File: src/rtl/instr_fetch.sv
`default_nettype none
// ============================================================================
// Module   : instr_fetch
// Brief    : Single-outstanding instruction fetch unit with redirect/drain
//            handling. Optional perf counters under FETCH_PERF_CNT_EN.
// Revision : 1.0 - initial release
// ============================================================================
module instr_fetch #(
    parameter logic [31:0] RESET_PC = 32'h0000_0000
) (
    input  logic        clk,
    input  logic        rst_n,
    output logic        imem_req,
    output logic [31:0] imem_addr,
    input  logic        imem_rvalid,
    input  logic [31:0] imem_rdata,
    output logic        out_valid,
    input  logic        out_ready,
    output logic [31:0] out_pc,
    output logic [31:0] out_instr,
    input  logic        redirect_valid,
    input  logic [31:0] redirect_pc
`ifdef FETCH_PERF_CNT_EN
    ,
    output logic [31:0] fetch_cnt,
    output logic [31:0] kill_cnt
`endif
);

    localparam logic [1:0] S_REQ   = 2'd0;
    localparam logic [1:0] S_WAIT  = 2'd1;
    localparam logic [1:0] S_HOLD  = 2'd2;
    localparam logic [1:0] S_DRAIN = 2'd3;

    logic [1:0]  state_q, state_d;
    logic [31:0] pc_q, pc_d;
    logic        out_valid_q, out_valid_d;
    logic [31:0] out_pc_q, out_pc_d;
    logic [31:0] out_instr_q, out_instr_d;
    logic [31:0] pc_plus4;
    logic        req_raw;

    assign pc_plus4 = pc_q + 32'd4;

    always_ff @(posedge clk or negedge rst_n) begin
        if (!rst_n) begin
            state_q     <= S_REQ;
            pc_q        <= RESET_PC;
            out_valid_q <= 1'b0;
            out_pc_q    <= 32'd0;
            out_instr_q <= 32'd0;
        end else begin
            state_q     <= state_d;
            pc_q        <= pc_d;
            out_valid_q <= out_valid_d;
            out_pc_q    <= out_pc_d;
            out_instr_q <= out_instr_d;
        end
    end

    always_comb begin
        state_d = state_q;
        case (state_q)
            S_REQ:   state_d = redirect_valid ? S_REQ : S_WAIT;
            S_WAIT: begin
                if (redirect_valid)
                    state_d = imem_rvalid ? S_REQ : S_DRAIN;
                else if (imem_rvalid)
                    state_d = S_HOLD;
            end
            S_HOLD: begin
                if (redirect_valid)
                    state_d = S_REQ;
                else if (out_ready)
                    state_d = S_WAIT;
            end
            S_DRAIN: if (imem_rvalid) state_d = S_REQ;
            default: state_d = S_REQ;
        endcase
    end

    always_comb begin
        pc_d        = pc_q;
        out_valid_d = out_valid_q;
        out_pc_d    = out_pc_q;
        out_instr_d = out_instr_q;
        // A redirect always wins the pc, whatever state the fetch is in.
        if (redirect_valid)
            pc_d = redirect_pc;
        case (state_q)
            S_REQ: begin
                if (redirect_valid)
                    out_valid_d = 1'b0;
            end
            S_WAIT: begin
                if (imem_rvalid && !redirect_valid) begin
                    out_instr_d = imem_rdata;
                    out_pc_d    = pc_plus4;
                    pc_d        = pc_plus4;
                    out_valid_d = 1'b1;
                end
            end
            S_HOLD: begin
                if (redirect_valid || out_ready)
                    out_valid_d = 1'b0;
            end
            default: ;
        endcase
    end

    always_comb begin
        req_raw = 1'b0;
        case (state_q)
            S_REQ:   req_raw = !redirect_valid;
            S_HOLD:  req_raw = !redirect_valid && out_ready;
            default: req_raw = 1'b0;
        endcase
        // Qualified by rst_n so the request drops immediately on reset entry.
        imem_req  = rst_n && req_raw;
        imem_addr = imem_req ? pc_q : 32'd0;
    end

    assign out_valid = out_valid_q;
    assign out_pc    = out_pc_q;
    assign out_instr = out_instr_q;

`ifdef FETCH_PERF_CNT_EN
    logic [31:0] fetch_cnt_q, fetch_cnt_d;
    logic [31:0] kill_cnt_q, kill_cnt_d;
    logic        fetch_inc, kill_inc;

    assign fetch_inc = (state_q == S_HOLD) && out_ready && !redirect_valid;
    assign kill_inc  = ((state_q == S_WAIT)  && imem_rvalid && redirect_valid) ||
                       ((state_q == S_HOLD)  && redirect_valid) ||
                       ((state_q == S_DRAIN) && imem_rvalid);

    always_comb begin
        fetch_cnt_d = fetch_cnt_q + {31'd0, fetch_inc};
        kill_cnt_d  = kill_cnt_q + {31'd0, kill_inc};
    end

    always_ff @(posedge clk or negedge rst_n) begin
        if (!rst_n) begin
            fetch_cnt_q <= 32'd0;
            kill_cnt_q  <= 32'd0;
        end else begin
            fetch_cnt_q <= fetch_cnt_d;
            kill_cnt_q  <= kill_cnt_d;
        end
    end

    assign fetch_cnt = fetch_cnt_q;
    assign kill_cnt  = kill_cnt_q;
`endif

endmodule
`default_nettype wire

File: config.mk
export PLATFORM = asap7
export DESIGN_NAME = instr_fetch
export DESIGN_NICKNAME = d
export VERILOG_FILES = /design/src/rtl/instr_fetch.sv
export SDC_FILE = /design/constraint.sdc
export NUM_CORES = 1
export LEC_CHECK = 0
export BUFFER_PORTS_ARGS = -buffer_cell BUFx3_ASAP7_75t_R
export CORE_AREA = 1 1 14.4 14.6
export CORNER = TC
export DETAILED_ROUTE_END_ITERATION = 7
export DIE_AREA = 0 0 15.4 15.6
export GPL_TIMING_DRIVEN = 1
export PLACE_DENSITY = 0.66
export SYNTH_ARGS = -nofsm -noshare
export SYNTH_HDL_FRONTEND = slang
export SYNTH_SLANG_ARGS = --single-unit
File: constraint.sdc
# times in ps, capacitances in fF
create_clock -name clk -period 400 [get_ports clk]
set_input_delay 60 -clock clk [delete_from_list [all_inputs] [get_ports clk]]
set_output_delay 60 -clock clk [all_outputs]
set_load 2 [all_outputs]
# Yosys cells after proc, flatten, opt, wreduce, memory -nomap -nowiden
# Index checks and enable logic that the tools add are counted.
# op_classes
add_sub_neg,1
n_eq_ne,9
muxes,17
reduce_logical,10
# ops
operator,count
2-to-1 mux 32 bit,4
adder 32 x 3 -> 32 bit (second input constant),1
2-to-1 mux 2 bit,6
!= test 2 bit (second input constant),4
case mux 2 bit (4 select lines),1
!= test 3 bit (second input constant),2
equality test 2 bit (second input constant),2
2-to-1 mux 1 bit,4
AND reduction 4 bit,1
logical AND 1 bit,3
case mux 1 bit (3 select lines),1
AND reduction 3 bit,1
nonzero test 3 bit,1
equality test 2 x 1 -> 1 bit (second input constant),1
zero test 2 bit,1
case mux 1 bit (2 select lines),1
AND reduction 2 bit,1
zero test 1 bit,1
logical OR 1 bit,1
# totals
reg_bits,99
output_inout_bits,98

# Depth between registers and ports, before layout
# Gate-level depths: netlist of the first run.
# logic_depth
ltp_word,5
depth_mapped,8

# Worst setup path before layout of the first run
# OpenSTA, ideal clock, no wires.
# synth_path
path_kind,flip-flop to flip-flop
from,register pc_q[6]
to,register out_pc_q[29] (netlist: out_pc[29])
setup_ps,26.9
arrival_ps,298.1
t_required_ps,373.1
setup_slack_ps,75.0
path_stages_with_launch,7
path_buffers,1
synth_period_minus_slack_ps,325.0
cell_sequence,DFFASRHQNx1 OR5x1 OR4x2 BUFx6f OR4x1 AO221x2 OAI21x1
# synth_between
elab_chain_cells,1
# synth_rtl
item,line,rtl
"start, declared",36,"logic [31:0] pc_q, pc_d;"
"start signal, assigned",54,pc_q <= pc_d;
adder 32 x 3 -> 32 bit,43,assign pc_plus4 = pc_q + 32'd4;
"end signal, assigned",56,out_pc_q <= out_pc_d;
"end, declared",38,"logic [31:0] out_pc_q, out_pc_d;"
# No other way between the ends.
# A chain may end at the register's enable or synchronous reset.

# Worst setup path after layout of the first run
# layout_path
from,register state_q[0]
to,output port imem_addr[5]
# layout_between
elab_chain_cells,4
elab_cells_between_ends,5
cone_classes,1 x eq/ne; 2 x mux; 2 x reduce/logical
# layout_rtl
item,line,rtl
"start, declared",35,"logic [1:0] state_q, state_d;"
"start signal, assigned",53,state_q <= state_d;
equality test 2 bit / zero test 2 bit (equally long branches),113,case (state_q)
case mux 1 bit (2 select lines) (*),113,
logical AND 1 bit (*),119,imem_req = rst_n && req_raw;
2-to-1 mux 32 bit (*),120,imem_addr = imem_req ? pc_q : 32'd0;
"end, declared",14,"output logic [31:0] imem_addr,"
# Mark *: on every way between the ends. The rest lies on a longest branch, timed or not.

==> summary.txt, run 1 <==
Outcome
  • Result of the run: finished, final reports clean

Logic synthesis
  • Register area share after synthesis: 50.0%
  • Yosys top cell area share: 50.0%
  • Seq cells post-synth: 99
  • Synth cell types: 32
  • Post-Syn Instances: 533
  • Dominant cells by area after synthesis: DFFASRHQNx1, AO21x1, AND2x2
  • YS warnings: 1
  • Post-Syn Area: 75.1 µm²
  • Mapped Avg Cell Area: 0.141 µm²
  • Synth area leader: DFFASRHQNx1

Floorplan
  • Die ar.: 240 µm²
  • Initial Utilization: 41.7%
  • Boundary pin count: 167
  • Die Wd: 15.4 µm
  • Die outline height: 15.6 µm
  • Rows: 50
  • Core box area: 180 µm²

Critical path
  • CP required: 340 ps
  • Critical path's slowest cell: DFFASRHQNx1
  • Crit path launch type: flip-flop
  • Critical path type: flip-flop to output port
  • Setup crit start: state_q[0]
  • Critical R2R Launch: pc_q[5]
  • Worst-path cell chain: OA211x2, NAND2x1, BUFx3, NOR2x1, BUFx3
  • Most used cell along the critical path: BUFx3
  • Worst path max stage delay: 93 ps
  • Crit Path Max Fanout: 13
  • Crit end category: output port
  • WP data arrival: 320 ps

CTS
  • Clock sink count: 99
  • Clock-pin slew on the worst setup and hold paths: 33 ps
  • Root Driver: BUFx4
  • CTS tree: done
  • CTS Buf Count: 9
  • Worst-Skew Late Latency: 68 ps
  • Clk buf depth: 2
  • H-tree lvl count: 3

Global route
  • Largest net degree at the start of global routing: 52
  • First-pass GRT wire length: 2840 µm
  • Total Routing Usage GR: 9.10%
  • Vias in the first global route: 5459
  • Grt ovf: 0

Detailed routing
  • Post-route ant nets: 0
  • DRC viols: 0
  • Drt pass-1 iters: 4
  • Via/cell ratio: 6.57
  • Via count: 5911
  • DRT iter0 DRCs: 114
  • Drt wl/cell: 2.01 µm
  • Routed WL: 1810 µm

Power
  • Worst IR drop on VDD: 2.86 mV
  • Switch Pwr: 0.385 mW
  • Seq pwr share: 40.8%
  • Clock network power share: 16.0%
  • Logic gate share of total power: 43.2%
  • Int Power: 0.719 mW
  • PD cells: 11300 nW/µm²
  • Power consumption: 1.10 mW
  • Leakage: 71.9 nW
  • Switching part of the total power: 34.9%

Placement
  • Place WS: 62.6 ps
  • HPWL after DPL: 1350 µm
  • PortBufs: 166
  • Routability Congestion: 0.551
  • Placed Area: 96.1 µm²

STA
  • Final setup TNS: 0 ps
  • Worst-case clock skew: 5.68 ps
  • Final Setup Violations: 0
  • Unrepaired setup endpoints after global routing: false
  • Worst slew margin: 59.3%
  • Final Cycle Share: 95.1%
  • Final hold vios: 0
  • Min setup slack post-route: 19.6 ps
  • Tightest Pin Transition: 130 ps
  • Final min period: 380 ps
  • Max Freq: 2630 MHz
  • Fin. max-slew vios: 0

Cells and area
  • Antenna cells: 0
  • Cell area after layout: 98.0 µm²
  • Nets@finish: 864
  • Layout cell share with drive strength beyond 1: 37.9%
  • Fillcell total: 1013
  • Area Overhead vs Synth: 30.4%

Hold path
  • Hold Path Class: input pin to flip-flop
  • Worst hold start: redirect_pc[18]

Job
  • Max-cap violations: 0
-- cells in the final DEF, fill, tap and decap left out, types with 2 or more instances in the layout --
cell type	instances
OR3x1	19
BUFx3	184
OAI21x1	12
OR5x1	4
BUFx10	3
OA211x2	5
INVx1	93
OA21x2	12
NAND2x1	11
XNOR2x2	3
AO22x1	6
OR2x2	9
INVx6	3
AO21x1	74
TIEHIx1	99
AND3x1	27
AOI22x1	2
BUFx4	9
NOR2x1	19
DFFASRHQNx1	99
XOR2x2	10
AND2x2	54
XNOR2x1	2
OR4x1	14
AOI211x1	3
AO222x2	5
AO221x1	10
-- Yosys cell counts --
master / number
BUFx2: 29
AOI21x1: 1
OR3x1: 19
AO221x2: 1
AO21x1: 74
XNOR2x2: 3
AOI22x1: 2
OR5x1: 4
XNOR2x1: 2
INVx1: 93
BUFx6f: 2
NAND2x1: 11
AND3x1: 27
OR2x2: 9
OA211x2: 5
AO22x1: 6
TIEHIx1: 1
NOR2x1: 19
XOR2x2: 10
NAND2x2: 1
OAI21x1: 12
DFFASRHQNx1: 99
OAI22x1: 1
BUFx3: 2
AO222x2: 5
AOI211x1: 3
AO32x1: 1
OR4x1: 14
AND2x2: 54
OA21x2: 12
OR4x2: 1
AO221x1: 10
-- final timing paths --
kind                       slack, ps      endpoint  cells past startpoint
max                               20  imem_addr[5]                      5
min                                3      pc_q[18]                      3
max reg2reg                       56      pc_q[25]                      5
min reg2reg                       57    out_pc[26]                      1
max in group asynchronous        279     out_pc[0]                      3
min in group asynchronous          4      pc_q[15]                      1
-- through the flow --
stage / hold slack, ps / utilization [%] / instances
after global placement: 57.7 / 53.3 / 883
final: 2.85 / 54.4 / 900
after detailed placement: 57.4 / 53.3 / 883
after global routing: 1.44 / 54.4 / 900
after CTS: 1.65 / 54.4 / 899
after floorplan: 38.8 / - / 631
-- cells by family after synthesis --
| kind of cell | after synthesis | share of synthesized area (%) |
|---|---|---|
| xor gates and xnor gates | 15 | 3.24 |
| AOI/OAI and AO/OA | 133 | 18.8 |
| buffers and inverters | 126 | 8.85 |
| DFF | 99 | 50.0 |
| other | 1 | 0.0582 |
| and+or+nand+nor | 159 | 19.1 |
-- per-layer routing --
metal | track usage, % | wire (µm) | vias up
M7 | 0 | 0 | -
M6 | 0 | 0 | 0
M5 | 3.15 | 79 | 0
M4 | 2.54 | 172 | 93
M3 | 17.2 | 831 | 414
M2 | 21.9 | 721 | 3231
M1 | - | - | 2173
-- worst max-delay path: cells and delay by family, from the launching register on --
kind / cells / cell delay (ps)
AOI/OAI and AO/OA: 1 / 60
buffers and inverters: 2 / 67
DFF: 1 / 93
and+or+nand+nor: 2 / 31
-- state kept, by name (all words and copies together) (netlist names) --
signal,count
state_q,2
out_valid,1
out_instr,32
out_pc,32
pc_q,32
-- repair_timing --
action | in CTS | in global routing
setup endpoints to repair | 0 | 0
setup buffers | 0 | 0
resized for setup | 0 | 0
hold endpoints to repair | 0 | 1
hold buffers | 0 | 1
-- power groups by stage --
stage	sequential [mW]	combinational, mW	clock, mW
floorplan	0.453	0.286	0
global placement	0.459	0.476	0
detailed placement	0.459	0.479	0
CTS	0.451	0.481	0.180
global route	0.456	0.502	0.186
finish	0.451	0.477	0.177
-- area by class of cell --
type | count | area, µm² | area share (%)
tie | 99 | 4.33 | 4.42
clock inverter | 5 | 0.525 | 0.536
tap | 100 | 2.92 | 2.98
inverter | 93 | 4.07 | 4.15
multi-input combinational | 307 | 30.9 | 31.5
timing repair buffer | 186 | 16.4 | 16.7
clock buffer | 11 | 1.33 | 1.35
sequential | 99 | 37.5 | 38.3
(Power assumes the default switching activity.)
==> run 2: changes to the inputs <==
CORE_AREA = 1 1 17 17.2   (was 1 1 14.4 14.6)
DIE_AREA = 0 0 18 18.2   (was 0 0 15.4 15.6)
PLACE_DENSITY = not set   (was 0.66)
==> run 2 against run 1 <==
Combinational power is 0.8% higher. Non-clock buffer count down 2. First-iteration DRC count rose by 50%. Via count shrank 0.71%. Fmax rose by 3.8%. Count of clock-buffer cells in the layout up 1. Global-route usage shrank 2.0 points. Core utilization decreased by 16 points. Routed wire length rose by 5.8%. Worst hold slack better by 0.73 ps.
==> summary.txt, run 2 (synthesis gave the netlist of run 1 again) <==
STA
  • Final Setup Violations: 0 (unchanged)
  • Unrepaired setup endpoints after global routing: false (unchanged)
  • Final setup TNS: 0 ps (unchanged)
  • Final hold vios: 0 (unchanged)
  • Fin. max-slew vios: 0 (unchanged)
  • Worst slew margin: 25.7% (was 59.3%)
  • Final Cycle Share: 91.6% (was 95.1%)
  • Max Freq: 2730 MHz (was 2630 MHz)
  • Hold WS: 3.58 ps (was 2.85 ps)
  • Tightest Pin Transition: 238 ps (was 130 ps)
  • Worst-case clock skew: 5.20 ps (was 5.68 ps)
  • Final min period: 366 ps (was 380 ps)

Placement
  • Routability Congestion: 0.527 (was 0.551)
  • Placed Cells: 899 (was 883)
  • Placed Area: 96.6 µm² (was 96.1 µm²)
  • PortBufs: 166 (unchanged)
  • HPWL after DPL: 1400 µm (was 1350 µm)

Power
  • PD cells: 11300 nW/µm² (about the same)
  • Worst IR drop on VDD: 3.15 mV (was 2.86 mV)
  • Leakage: 72.0 nW (was 71.9 nW)

Cells and area
  • Finished Core Util: 38.8% (was 54.4%)
  • Commonest non-fill, non-tap cells in the layout: BUFx3, DFFASRHQNx1, TIEHIx1, INVx1, AO21x1 (unchanged)
  • Fillcell total: 1359 (was 1013)
  • Commonest non-fill, non-tap cell in the layout: BUFx3 (unchanged)
  • Area Overhead vs Synth: 31.1% (was 30.4%)
  • Antenna cells: 0 (unchanged)
  • Cell area after layout: 98.5 µm² (was 98.0 µm²)
  • Area occupied by multi-input gates: 30.9 µm² (unchanged)
  • Reg area: 37.5 µm² (unchanged)
  • Nets@finish: 862 (was 864)
  • Post-Layout Cell Count: 916 (was 900)
  • Layout cell share with drive strength beyond 1: 37.7% (was 37.9%)

Global route
  • Vias in the first global route: 5301 (was 5459)
  • GR peak layer: M2 (unchanged)
  • M4 Track Usage GR: 2.73% (was 2.54%)
  • Grt M3 use: 12.9% (was 17.2%)
  • Total Routing Usage GR: 7.10% (was 9.10%)
  • First-pass GRT wire length: 2940 µm (was 2840 µm)
  • M2 Track Usage GR: 17.3% (was 21.9%)
  • Largest net degree at the start of global routing: 120 (was 52)
  • Grt ovf: 0 (unchanged)

Detailed routing
  • Drt pass-1 iters: 4 (unchanged)
  • Drt wl/cell: 2.09 µm (was 2.01 µm)
  • Post-route ant nets: 0 (unchanged)
  • Via/cell ratio: 6.41 (was 6.57)
  • DRT iter0 DRCs: 171 (was 114)
  • Via count: 5869 (was 5911)
  • DRC viols: 0 (unchanged)
  • Routed WL: 1910 µm (was 1810 µm)

Critical path
  • Critical path type: flip-flop to output port (unchanged)
  • Crit Path Max Fanout: 7 (was 13)
  • Crit path launch type: flip-flop (unchanged)
  • Crit end category: output port (unchanged)
  • WP data arrival: 306 ps (was 320 ps)
  • CP required: 340 ps (about the same)

Floorplan
  • Initial Utilization: 29.6% (was 41.7%)
  • Die outline height: 18.2 µm (was 15.6 µm)
  • Die Wd: 18 µm (was 15.4 µm)
  • Boundary pin count: 167 (unchanged)
  • Rows: 59 (was 50)
  • Core box area: 254 µm² (was 180 µm²)
  • Die ar.: 328 µm² (was 240 µm²)

CTS
  • CTS tree: done (unchanged)
  • PostCTS Resize Cnt: 0 (unchanged)
  • Clock-pin slew on the worst setup and hold paths: 30 ps (was 33 ps)
  • Clk buf depth: 2 (unchanged)
  • H-tree lvl count: 3 (unchanged)
  • Clock sink count: 99 (unchanged)
  • CTS Buf Count: 9 (unchanged)
  • Worst-Skew Late Latency: 68 ps (about the same)
  • Root Driver: BUFx4 (unchanged)

Outcome
  • Result of the run: finished, final reports clean (unchanged)

Job
  • Max-cap violations: 0 (unchanged)

Hold path
  • Hold Path Class: input pin to asynchronous set/reset pin (was input pin to flip-flop)
[run 2: cell types whose count changed in the layout (fill, tap and decap cells not counted)]
| cell | previous run | this run |
|---|---|---|
| INVx6 | 3 | 1 |
| INVx5 | 1 | 0 |
| BUFx6f | 0 | 3 |
| BUFx8 | 0 | 1 |
| INVx4 | 0 | 2 |
| BUFx3 | 184 | 179 |
[run 2: stage by stage]
stage               setup WS [ps]  power (mW)
floorplan                    75.0       0.739
global placement             84.0       0.941
detailed placement           81.5       0.943
CTS                          31.4        1.12
global route                 20.2        1.16
finish                       33.6        1.11
[run 2: area by class of cell]
class / instances / share of cell area, %
tap: 118 / 3.49
sequential: 99 / 38.1
tie: 99 / 4.40
multi-input combinational: 307 / 31.4
clock buffer: 12 / 1.52
clock inverter: 4 / 0.370
timing repair buffer: 184 / 16.6
inverter: 93 / 4.13
[run 2: worst max-delay path: stages (launching register included)]
cell and delay, ps:
DFFASRHQNx1 79, OA211x2 42, NAND2x1 42, BUFx6f 35
NOR2x1 13, BUFx3 24
[run 2: routing by layer]
metal / wire, µm / vias up
M7: 0 / -
M6: 0 / 0
M5: 75 / 0
M4: 212 / 98
M3: 844 / 370
M2: 777 / 3232
M1: - / 2169
[run 2: where the power goes]
part | total (mW) | switching (mW) | internal, mW
clock network | 0.180 | 0.105 | 0.0753
registers | 0.449 | 0.0455 | 0.403
logic | 0.481 | 0.233 | 0.248
total | 1.11 | 0.383 | 0.726
[run 2: final timing paths]
kind                                      start             to  slack [ps]  depth (start not counted)
worst max-delay path                 state_q[1]   imem_addr[8]          34                          5
min in group clk                redirect_pc[18]       pc_q[18]           5                          3
worst max register to register         pc_q[11]       pc_q[25]          72                          5
worst min register to register       out_pc[18]     out_pc[18]          57                          1
worst min-delay path                      rst_n     state_q[1]           4                          2
max in group asynchronous                 rst_n  out_instr[11]         314                          2
[run 2: what timing repair did]
item	CTS	global route
setup buffers	0	0
endpoints found under the hold margin	1	0
hold buffers	1	0
